## config.mk

```make
export PLATFORM = ihp-sg13g2
export DESIGN_NAME = store_write_buffer
export DESIGN_NICKNAME = d
export VERILOG_FILES = /design/src/rtl/store_write_buffer.sv
export SDC_FILE = /design/constraint.sdc
export NUM_CORES = 1
export LEC_CHECK = 0
export BUFFER_PORTS_ARGS = -buffer_cell sg13g2_buf_2
export CORE_ASPECT_RATIO = 0.9
export CORE_MARGIN = 24
export CORE_UTILIZATION = 36
export DETAILED_ROUTE_END_ITERATION = 16
export PLACE_DENSITY = 0.55
export SYNTH_ARGS = -nofsm -noshare
export SYNTH_HDL_FRONTEND = slang
export SYNTH_SLANG_ARGS = --single-unit
```

## constraint.sdc

```tcl
create_clock -name clk -period 4.3 [get_ports clk]
set_input_delay 0.86 -clock clk [delete_from_list [all_inputs] [get_ports clk]]
set_output_delay 0.86 -clock clk [all_outputs]
set_load 0.01 [all_outputs]
```

## src/rtl/store_write_buffer.sv

```systemverilog
// Store write buffer: formats sw/sh/sb into word address, lane data and byte enables, queues them and drains over req/ack.
// Entries reach mem_* one cycle after acceptance; st_ready drops when full, with no bypass from a same-cycle ack.
module store_write_buffer #(
   parameter int DEPTH = 2,
   parameter int CNT_W = 2
) (
   input  logic             clk,
   input  logic             reset,
   input  logic             st_valid,
   output logic             st_ready,
   input  logic [31:0]      st_addr,
   input  logic [31:0]      st_data,
   input  logic [1:0]       st_type,
   output logic             st_exc,
   output logic             mem_req,
   output logic [31:0]      mem_addr,
   output logic [31:0]      mem_wdata,
   output logic [3:0]       mem_be,
   input  logic             mem_ack,
   input  logic [31:0]      ld_addr,
   output logic             ld_conflict,
   output logic [CNT_W-1:0] count,
   output logic             empty
);

   localparam int PW = (DEPTH > 1) ? $clog2(DEPTH) : 1;
   localparam logic [CNT_W-1:0] FULL_CNT = CNT_W'(DEPTH);

   typedef struct packed {
      logic [29:0] waddr;
      logic [31:0] data;
      logic [3:0]  be;
   } entry_t;

   entry_t           ent_q [DEPTH];
   logic [DEPTH-1:0] vld_q;
   logic [PW-1:0]    head_q;
   logic [PW-1:0]    tail_q;

   entry_t fmt;
   logic   aligned;
   logic   accept;
   logic   push;
   logic   pop;

   always_comb begin
      fmt       = '0;
      fmt.waddr = st_addr[31:2];
      aligned   = 1'b1;
      case (st_type)
         2'b00: begin
            aligned  = (st_addr[1:0] == 2'b00);
            fmt.be   = 4'b1111;
            fmt.data = st_data;
         end
         2'b01: begin
            aligned = ~st_addr[0];
            if (st_addr[1]) begin
               fmt.be   = 4'b1100;
               fmt.data = {st_data[15:0], 16'h0};
            end else begin
               fmt.be   = 4'b0011;
               fmt.data = {16'h0, st_data[15:0]};
            end
         end
         2'b10: begin
            fmt.be   = 4'b0001 << st_addr[1:0];
            fmt.data = {24'h0, st_data[7:0]} << {st_addr[1:0], 3'b000};
         end
         default: ;
      endcase
   end

   assign st_ready = (count < FULL_CNT);
   assign accept   = st_valid & st_ready;
   assign push     = accept & (st_type != 2'b11) & aligned;
   assign empty    = (count == '0);
   assign mem_req  = ~empty;
   assign pop      = mem_req & mem_ack;

   assign mem_addr  = mem_req ? {ent_q[head_q].waddr, 2'b00} : 32'h0;
   assign mem_wdata = mem_req ? ent_q[head_q].data : 32'h0;
   assign mem_be    = mem_req ? ent_q[head_q].be : 4'h0;

   // An entry being popped this cycle stays valid until the edge, so it still blocks loads.
   always_comb begin
      ld_conflict = 1'b0;
      for (int i = 0; i < DEPTH; i++) begin
         if (vld_q[i] && (ent_q[i].waddr == ld_addr[31:2])) ld_conflict = 1'b1;
      end
   end

   always_ff @(posedge clk or posedge reset) begin
      if (reset) begin
         count  <= '0;
         head_q <= '0;
         tail_q <= '0;
         vld_q  <= '0;
         st_exc <= 1'b0;
         for (int i = 0; i < DEPTH; i++) ent_q[i] <= '0;
      end else begin
         st_exc <= accept & (st_type != 2'b11) & ~aligned;
         if (push) begin
            ent_q[tail_q] <= fmt;
            vld_q[tail_q] <= 1'b1;
            tail_q        <= tail_q + 1'b1;
         end
         if (pop) begin
            vld_q[head_q] <= 1'b0;
            head_q        <= head_q + 1'b1;
         end
         case ({push, pop})
            2'b10:   count <= count + 1'b1;
            2'b01:   count <= count - 1'b1;
            default: ;
         endcase
      end
   end

endmodule

```

Word-level counts from Yosys, hierarchy flattened:

Index checks and enable logic that the tools add are counted.

* bitwise gates (word level): 13
* $mul: 0
* div/mod/pow operators: 0
* shift-type cells: 2
* muxes and demuxes: 21
* equality and inequality tests: 7
* add/sub/neg operators: 4
* magnitude comparators: 8
* reduce and logical (&&, ||, !) cells: 9

Operators by type and width (number)
* $mux W66: 4
* $bwmux W132: 1
* $pmux W36 S3: 1
* $demux W66 S1: 1
* $mux W32: 2
* $eq A30 B30 Y1: 2
* $mux W36: 1
* $shl A8 B5 Y32: 1
* $logic_not A2 Y1: 3
* $and A1 B1 Y1: 5
* $logic_and A1 B1 Y1: 5
* $eq A2 B1 Y1 const B: 2
* $eq A2 B2 Y1 const B: 2
* $ge A2 B2 Y1 const B: 2
* $lt A1 B2 Y1 const B: 2
* $mux W1: 4
* $mux W2: 2
* $mux W4: 1
* $not A1 Y2: 2
* $pmux W2 S2: 1
* $shl A1 B2 Y4 const A: 1
* $not A1 Y1: 3
* $add A1 B1 Y1 const B: 2
* $add A2 B1 Y2 const B: 1
* 11 further kinds: 13

* ROM bits: 0
* bits in latches: 0
* output and inout bits: 75
* bits in writable memories: 0
* logic and storage cells: 75
* memories kept: 0
* register bits after elaboration: 139
* input port bits: 102

Depth between registers and ports, before layout:

Gate-level depths: netlist of run 1.

* depth in word-level cells: 8
* gate-level depth with buffers: 9
* gate-level depth less buffers: 5

Least setup slack after synthesis of run 1:

No wires, ideal clock.

* path kind: input port to output port
* start: input port ld_addr[13]
* end: output port ld_conflict
* cell stages on the path: 5
* path buffers: 0
* slack: 2.052 ns
* required time: 3.440 ns
* arrival: 1.388 ns
* cells stage by stage: xnor2_1 nand4_1 nor4_1 nand4_1 o21ai_1

* cells in the longest elaborated chain, start to end: 4
* elaborated cells between the ends (all ways): 6

RTL lines
* start: declaration: line 20 `input logic [31:0] ld_addr,`
* $eq A30 B30 Y1: line 89 `if (vld_q[i] && (ent_q[i].waddr == ld_addr[31:2])) ld_conflict = 1'b1;`
* $logic_and A1 B1 Y1: line 89
* $mux W1: line 89
* $mux W1 (*): line 89
* end: declaration: line 21 `output logic ld_conflict,`

Mark *: on every way between the ends. The rest lies on a longest branch, timed or not.

Worst setup path in the final report of run 1:

* start: input port ld_addr[12]
* end: output port ld_conflict

The elaborated chain is that of the path after synthesis.

==> impl_metrics.json, run 1 <==
{
  "finalWeightedCongestion": 0.550,
  "maxCapViolations": 0,
  "grt_pass1_wl_um": 49400,
  "routedWlPerCell_um": 33.0,
  "antenna_cells": 0,
  "status": "finished with violations",
  "tap-cell-count": 0,
  "pin_count": 177,
  "finalNetCount": 1123,
  "min_period_ns": 2.68,
  "crit_type": "primary input to primary output",
  "comb_power_share": 0.263,
  "place_inst": 970,
  "hold_buffers": 0,
  "metal3_length_um": 16300,
  "yosysTopAreaCell": "dfrbpq_1",
  "ys_ff_latch": 139,
  "hold_viol": 0,
  "worstMarginPinSlew_ns": 0.557,
  "port_buffers": 172,
  "top_usage_layer": "Metal2",
  "final_layout_size_suffix_gt1_frac": 0.220,
  "hold_path.class": "register to register",
  "drv_slew": 0,
  "drv_fanout": 1,
  "die_h_um": 231,
  "grt_pass1_vias": 6516,
  "fin_setup_tns_ns": 0,
  "ys_warn_count": 1,
  "dr.first_iter.drc_count": 225,
  "setup_viol": 0,
  "ir_drop_v": 0.00618,
  "power_frac_clock": 0.262,
  "cts_setup_buffers": 0,
  "ant_nets": 0,
  "clk_path_buf_depth": 3,
  "final_cell_mix": "205 x nand2_1, 172 x buf_2, 139 x dfrbpq_1",
  "syn_to_final_growth_pct": 22.7,
  "fin_cells": 1030,
  "avgSynthCellArea_um2": 17.6,
  "synth.cell_area_um2": 13400,
  "cts_buffers": 49,
  "pre_cts_ws_ns": 1.64,
  "synthDominantCellAreaShare": 0.507,
  "fin_worst_skew_ns": 0.00533,
  "drtPass1Iterations": 4,
  "path_clk_slew_ns": 0.02,
  "initial_core_util": 0.372,
  "num_vias": 5958,
  "grt_max_degree": 17,
  "netSwitchingPower_mw": 1.64,
  "dieArea_um2": 58200,
  "final.period_utilization": 0.622,
  "clkSinkCount": 139,
  "slew_headroom": 0.778,
  "hold_depth": 2,
  "failed_checks": "max-fanout violations",
  "antenna_found_initial": 0,
  "power.internal_mw": 4.46,
  "syn_inst": 764,
  "grt_setup_unrepaired": "no",
  "startpoint_type": "primary input",
  "seqPwrFrac": 0.475,
  "metal4_usage": 0,
  "synth_cell_types": 28,
  "worstSkewPairLatency_ns": 0.37,
  "htree_levels": 5,
  "pwr_density_cell_nw_per_um2": 370,
  "cts_tree": "done",
  "seq_area_frac_synth": 0.507,
  "core_um2": 36200,
  "worstRegToRegCells": 6,
  "drcViolationCount": 0,
  "setup_ws_ns": 1.62,
  "arrival_ns": 1.82,
  "metal2_length_um": 17600,
  "final_common_cell": "nand2_1",
  "place_hpwl_um": 27300,
  "via_per_inst": 5.78,
  "die_w_um": 252,
  "fin_util": 0.456,
  "routed_wl_um": 34000,
  "root_buffer": "buf_8",
  "synthFlopType": "dfrbpq_1",
  "fmax_ghz": 0.374,
  "p_sw_frac": 0.268,
  "synthTopCellsByArea": "dfrbpq_1 51%, nand2_1 11%, mux2_1 11%",
  "grt_use_metal3": 0.134,
  "wl_metal4_um": 162,
  "grt_use_total": 0.0769,
  "grt_use_metal2": 0.177,
  "cp_max_fo": 2,
  "worstSetupEndpointType": "primary output",
  "rows": 47,
  "required_ns": 3.44,
  "cellLeakagePower_nw": 1330,
  "post_cts_resized": 0,
  "grt-ovfl-total": 0
}
## cell families (layout without fill, tap and decap cells)
family,Yosys count,count (layout),synth area share
xor+xnor,64,64,0.0691
buf+inv,73,338,0.0606
other cells,1,2,0.000540
compound gates,156,156,0.110
flops,139,139,0.507
mux,78,78,0.105
simple gates,253,253,0.148
## layout make-up
cell class / instances / area (um^2)
fill: 2190 / 19700
sequential: 139 / 6810
multi-input combinational: 551 / 5800
timing repair buffer: 260 / 2200
clock buffer: 49 / 1500
inverter: 18 / 98.0
clock inverter: 11 / 59.9
tie: 2 / 14.5
## through the flow
step / area [um^2] / total power, mW / hold WS, ns
finish: 16500 / 6.09 / 0.281
global route: 16500 / 6.41 / 0.294
detailed placement: 14900 / 4.54 / 0.276
global placement: 14900 / 4.52 / 0.270
CTS: 16500 / 6.14 / 0.283
floorplan: 13400 / 3.87 / 0.263
## per-layer routing
layer   up-vias  share of wire
Metal1     3203              -
Metal2     2710           0.52
Metal3       45           0.48
Metal4        0         0.0048
Metal5        -              0
## power by group through the flow
| stage | sequential, mW | clock [mW] | combinational [mW] |
|---|---|---|---|
| floorplan | 2.84 | 0 | 1.03 |
| global route | 2.95 | 1.67 | 1.80 |
| detailed placement | 2.91 | 0 | 1.63 |
| finish | 2.89 | 1.59 | 1.61 |
| global placement | 2.90 | 0 | 1.62 |
| CTS | 2.90 | 1.60 | 1.63 |
## worst paths after layout
path                        startpoint     endpoint  slack, ns
min in group asynchronous        reset    ent_q[15]       0.97
max reg2reg                   count[1]   ent_q[119]       2.76
min reg2reg                  ent_q[34]    ent_q[34]       0.28
min                          ent_q[34]    ent_q[34]       0.28
max in group asynchronous        reset    ent_q[56]       2.40
max                        ld_addr[12]  ld_conflict       1.62
## registers in the layout, indices dropped and copies added, names as in the netlist
name and count:
vld_q 2, tail_q 1, head_q 1, count 2, st_exc 1, ent_q 132
## cells in the mapped netlist (8+ instances only)
cell type	instances
and2_1	9
o21ai_1	71
a221oi_1	8
mux2_1	78
xnor2_1	23
buf_4	16
buf_2	12
xor2_1	41
buf_1	20
nand2_1	205
dfrbpq_1	139
nor4_1	11
a21oi_1	67
a22oi_1	10
inv_1	18
nand4_1	8
## worst max-delay path, stage by stage
cell     delay, ns
buf_2         0.07
xor2_1        0.11
nor4_1        0.29
nand4_1       0.18
o21ai_1       0.17
buf_2         0.13
Note: power is estimated with default switching activity, not from simulation.
==> inputs of run 2 (changes only) <==
==> constraint.sdc (replaced) <==
create_clock -name clk -period 2.5 [get_ports clk]
set_input_delay 0.5 -clock clk [delete_from_list [all_inputs] [get_ports clk]]
set_output_delay 0.5 -clock clk [all_outputs]
set_load 0.01 [all_outputs]
==> run 2 against run 1 <==
Net effect:
- the run still ends with max-fanout violations unresolved
- global-route usage hardly changed
- power grew 73%
- worst hold slack hardly changed
- non-clock buffer count grew 12
- register-to-register slack worse by 1.6 ns
- utilization rose by 0.28 points
- wire length about the same
- cell area rose by 0.62%
==> impl_metrics.json, run 2 (same netlist as run 1, synthesis figures left out) <==
{
  "placed_area_um2": 15000,
  "status": "finished with violations",
  "clk_path_buf_depth": 3,
  "fmax_ghz": 0.487,
  "routed_wl_um": 34000,
  "min_period_ns": 2.06,
  "finalNetCount": 1135,
  "initial_core_util": 0.372,
  "dr.first_iter.drc_count": 238,
  "routedWlPerCell_um": 32.6,
  "hold_path.class": "register to register",
  "via_per_inst": 5.79,
  "arrival_ns": 1.56,
  "top_register": "ent_q",
  "worstSkewPairLatency_ns": 0.37,
  "path_clk_slew_ns": 0.03,
  "pwr_density_cell_nw_per_um2": 634,
  "startpoint_type": "register",
  "final_common_cell": "nand2_1",
  "cts_buffers": 49,
  "cpPeakStageDelay_ns": 0.25,
  "crit_path_top_delay_cell": "buf_1",
  "grt_max_degree": 17,
  "final.period_utilization": 0.822,
  "crit_chain": "or2_1, inv_1, buf_1, buf_1, a21oi_1, buf_2",
  "final_cell_mix": "205 x nand2_1, 179 x buf_2, 139 x dfrbpq_1",
  "setup_viol": 0,
  "fillers": 2206,
  "cts_tree": "done",
  "fin_worst_skew_ns": 0.00670,
  "die_h_um": 231,
  "core_um2": 36200,
  "crit_type": "register to primary output",
  "ir_drop_v": 0.00806,
  "largest_reg_flops": 132,
  "largestRegisters": "ent_q: 132 flops, count: 2 flops, vld_q: 2 flops",
  "cp_max_fo": 8,
  "final_cell_area_um2": 16600,
  "finalWeightedCongestion": 0.553,
  "pin_count": 177,
  "p_sw_frac": 0.269,
  "maxCapViolations": 0,
  "failed_checks": "max-fanout violations",
  "grt_setup_unrepaired": "no",
  "slew_headroom": 0.856,
  "place_hpwl_um": 27400,
  "port_buffers": 172,
  "num_vias": 6031,
  "wl_metal4_um": 94,
  "rows": 47,
  "htree_levels": 5,
  "grt_pass1_wl_um": 49900,
  "required_ns": 2.00,
  "tap-cell-count": 0,
  "drtPass1Iterations": 4,
  "fin_setup_tns_ns": 0,
  "post_cts_resized": 0,
  "drv_slew": 0,
  "grt_use_total": 0.0768,
  "worstSetupEndpointType": "primary output",
  "die_w_um": 252,
  "final_layout_size_suffix_gt1_frac": 0.226,
  "netSwitchingPower_mw": 2.82,
  "drv_fanout": 1,
  "metal2_length_um": 16900,
  "worstMarginPinSlew_ns": 0.361,
  "dieArea_um2": 58200,
  "power.internal_mw": 7.69,
  "root_buffer": "buf_8",
  "finalPower_mw": 10.5,
  "seqPwrFrac": 0.474,
  "cellLeakagePower_nw": 1320,
  "cp_common_cell": "buf_1",
  "grt_pass1_vias": 6708,
  "clkSinkCount": 139,
  "comb_power_share": 0.265,
  "ant_nets": 0,
  "drcViolationCount": 0,
  "metal3_length_um": 17000,
  "syn_to_final_growth_pct": 23.5,
  "cts_setup_buffers": 0,
  "hold_buffers": 0,
  "antenna_cells": 0,
  "grt-ovfl-total": 0,
  "hold_viol": 0,
  "hold_slack_ns": 0.280,
  "fin_util": 0.459,
  "antenna_found_initial": 0,
  "power_frac_clock": 0.261
}
run 2: path summary, 6_finish.rpt:
path	from	endpoint	slack, ns	cells after the start
min in group asynchronous	reset	ent_q[89]	0.42	2
max	count[0]	mem_addr[30]	0.44	6
max reg2reg	count[1]	ent_q[26]	1.17	6
min reg2reg	ent_q[101]	ent_q[101]	0.28	2
min	ent_q[101]	ent_q[101]	0.28	2
max in group asynchronous	reset	ent_q[17]	1.33	5
run 2: power groups by stage:
| stage | sequential [mW] | clock, mW | combinational, mW |
|---|---|---|---|
| after floorplan | 4.87 | 0 | 1.77 |
| after global placement | 5.00 | 0 | 2.81 |
| after detailed placement | 5.01 | 0 | 2.83 |
| after CTS | 4.99 | 2.76 | 2.84 |
| after global routing | 5.08 | 2.87 | 3.12 |
| final | 4.98 | 2.74 | 2.79 |
run 2: final cells by class:
class	count	area (um^2)	share of cell area
inverter	18	99.8	0.00601
clock inverter	11	59.9	0.00361
tie	2	14.5	0.000875
clock buffer	49	1500	0.0907
sequential	139	6810	0.410
timing repair buffer	272	2300	0.139
multi-input combinational	551	5800	0.350
run 2: routing by layer:
metal   track usage  share of wire  vias up
Metal5            0              0        -
Metal4            0         0.0028        0
Metal3        0.140           0.50       18
Metal2        0.169           0.50     2781
Metal1            -              -     3232
run 2: worst max-delay path: cells and delay by family (launching register included):
family,cells,cell delay (ns)
simple gates,1,0.15
compound gates,1,0.09
flops,1,0.22
buf+inv,4,0.73
run 2: per-stage QoR:
step                      setup WS, ns  cells
after detailed placement         0.512    982
after global routing             0.280   1042
after global placement           0.528    982
after CTS                        0.389   1042
final                            0.445   1042
after floorplan                  0.580    765
==> inputs of run 3 (changes only) <==
--- a/config.mk
+++ b/config.mk
@@ -10,7 +10,7 @@
 export CORE_MARGIN = 24
 export CORE_UTILIZATION = 36
 export DETAILED_ROUTE_END_ITERATION = 16
-export PLACE_DENSITY = 0.55
+export PLACE_DENSITY = 0.57
 export SYNTH_ARGS = -nofsm -noshare
 export SYNTH_HDL_FRONTEND = slang
 export SYNTH_SLANG_ARGS = --single-unit
==> constraint.sdc (replaced) <==
create_clock -name clk -period 1.7 [get_ports clk]
set_input_delay 0.34 -clock clk [delete_from_list [all_inputs] [get_ports clk]]
set_output_delay 0.34 -clock clk [all_outputs]
set_load 0.01 [all_outputs]
==> run 3 against run 2 <==
Net effect:
- the run still ends with max-fanout violations unresolved
- register-to-register slack got worse by 0.62 ns
- combinational power rose by 57%
- global-route usage fell by 0.053 points
- die area did not move
- sequential share of layout area fell by 0.97 points
- first-iteration DRC count fell by 8.0%
- via count rose by 1.1%
- flip-flop and latch count did not move
- sequential power rose by 48%
- critical path type unchanged
- highest routed layer unchanged
==> impl_metrics.json, run 3 (same netlist as run 1, synthesis figures left out) <==
{
  "comb_power_share": 0.278,
  "power_frac_clock": 0.255,
  "largestRegisters": "ent_q: 132 flops, count: 2 flops, vld_q: 2 flops",
  "finalPower_mw": 15.7,
  "root_buffer": "buf_8",
  "grt-ovfl-total": 0,
  "cp_common_cell": "nand4_1",
  "fmax_ghz": 0.599,
  "routed_wl_um": 33800,
  "clk_path_buf_depth": 3,
  "worstHoldStart": "st_type[1]",
  "grt_max_degree": 17,
  "worstMarginPinSlew_ns": 0.311,
  "cpPeakStageDelay_ns": 0.21,
  "worstSkewPairLatency_ns": 0.37,
  "pwr_density_cell_nw_per_um2": 924,
  "finalNetCount": 1148,
  "hold_path.class": "primary input to register",
  "cellLeakagePower_nw": 1310,
  "fin_worst_skew_ns": 0.00448,
  "final_common_cell": "nand2_1",
  "min_period_ns": 1.67,
  "ir_drop_v": 0.0294,
  "failed_checks": "max-fanout violations",
  "htree_levels": 5,
  "top_register": "ent_q",
  "syn_to_final_growth_pct": 26.8,
  "drcViolationCount": 0,
  "path_clk_slew_ns": 0.02,
  "tap-cell-count": 0,
  "via_per_inst": 5.78,
  "hold_viol": 0,
  "p_sw_frac": 0.266,
  "drv_slew": 0,
  "crit_chain": "xnor2_1, nand4_1, nor4_2, nand4_1, o21ai_1, buf_2",
  "path_buf_inv": 1,
  "maxCapViolations": 0,
  "grt_setup_unrepaired": "yes",
  "initial_core_util": 0.372,
  "crit_path_top_delay_cell": "nand4_1",
  "fillers": 2148,
  "seqPwrFrac": 0.467,
  "grt_use_total": 0.0762,
  "ant_nets": 0,
  "status": "finished with violations",
  "die_w_um": 252,
  "num_vias": 6097,
  "setup_viol": 0,
  "antenna_found_initial": 0,
  "cts_buffers": 49,
  "power.internal_mw": 11.6,
  "final.period_utilization": 0.983,
  "final_layout_size_suffix_gt1_frac": 0.273,
  "arrival_ns": 1.33,
  "cts_tree": "done",
  "clkSinkCount": 139,
  "drtPass1Iterations": 4,
  "required_ns": 1.36,
  "finalWeightedCongestion": 0.547,
  "grt_pass1_vias": 6647,
  "dr.first_iter.drc_count": 219,
  "rows": 47,
  "final_cell_mix": "205 x nand2_1, 192 x buf_2, 130 x dfrbpq_1",
  "crit_path_start": "ent_q[116]",
  "place_hpwl_um": 26900,
  "core_um2": 36200,
  "crit_type": "register to primary output",
  "dieArea_um2": 58200,
  "routedWlPerCell_um": 32.0,
  "port_buffers": 172,
  "startpoint_type": "register",
  "critical_path.top_delay_family": "simple AND/OR/NAND/NOR gates",
  "worstSetupEndpointType": "primary output",
  "hold_slack_ns": 0.118,
  "antenna_cells": 0,
  "pin_count": 177,
  "cp_max_fo": 3,
  "largest_reg_flops": 132,
  "netSwitchingPower_mw": 4.19,
  "timing.rr.start": "count[1]",
  "drv_fanout": 1,
  "slew_headroom": 0.876,
  "die_h_um": 231,
  "grt_pass1_wl_um": 49400
}
-- run 3: cell count changes in the layout (fill, tap and decap cells not counted), moves of 2 or more --
cell	previous run	this run
dfrbpq_1	139	130
buf_2	179	192
a21oi_1	67	64
buf_4	0	13
buf_8	33	42
nor4_2	0	4
a21oi_2	0	3
nor4_1	11	7
dfrbpq_2	0	9
buf_1	93	71
inv_1	28	26
-- run 3: layer usage --
layer / routed length, um / track usage
Metal2: 17200 / 0.172
Metal3: 16400 / 0.136
Metal4: 178 / 0
Metal5: 0 / 0
-- run 3: path summary, 6_finish.rpt --
path	to	slack [ns]	depth (start not counted)
setup reg to reg	ent_q[13]	0.55	8
max in group asynchronous	ent_q[19]	0.99	4
setup / recovery	ld_conflict	0.03	6
min in group asynchronous	ent_q[104]	0.24	2
hold reg to reg	ent_q[76]	0.28	2
hold / removal	st_exc	0.12	2
-- run 3: worst register-to-register path: stages, from the launching register on --
cell,delay (ns)
dfrbpq_2,0.21
nor2b_1,0.10
and2_1,0.11
o21ai_1,0.07
buf_8,0.11
buf_8,0.08
buf_1,0.14
buf_1,0.12
o21ai_1,0.08
-- run 3: stage by stage --
step,util,setup TNS [ns],instances,area [um^2],setup WS (ns)
finish,0.471,0,1055,17000,0.0297
global route,0.471,-0.166,1055,17000,-0.109
CTS,0.468,-0.0194,1055,16900,-0.0194
detailed placement,0.423,0,991,15300,0.127
global placement,0.423,0,991,15300,0.132
floorplan,-,0,765,13400,0.492
-- run 3: final cells by class --
| type | instances | area (um^2) | share of cell area |
|---|---|---|---|
| Multi-Input combinational cell | 551 | 5860 | 0.344 |
| Clock buffer | 49 | 1500 | 0.0883 |
| Inverter | 18 | 107 | 0.00628 |
| Tie cell | 2 | 14.5 | 0.000852 |
| Timing Repair Buffer | 285 | 2660 | 0.156 |
| Sequential cell | 139 | 6830 | 0.401 |
| Clock inverter | 11 | 59.9 | 0.00352 |
-- run 3: what timing repair did --
item,4_1_cts,5_1_grt
resized for setup,18,19
setup buffers,4,0
endpoints found under the setup margin,54,49
hold buffers,0,0
pin swaps,7,4
-- run 3: power by group through the flow --
| stage | Combinational (mW) | Sequential (mW) | Clock [mW] |
|---|---|---|---|
| after floorplan | 2.60 | 7.15 | 0 |
| after global placement | 4.25 | 7.37 | 0 |
| after detailed placement | 4.27 | 7.38 | 0 |
| after CTS | 4.34 | 7.37 | 4.04 |
| after global routing | 4.87 | 7.50 | 4.20 |
| final | 4.38 | 7.36 | 4.01 |
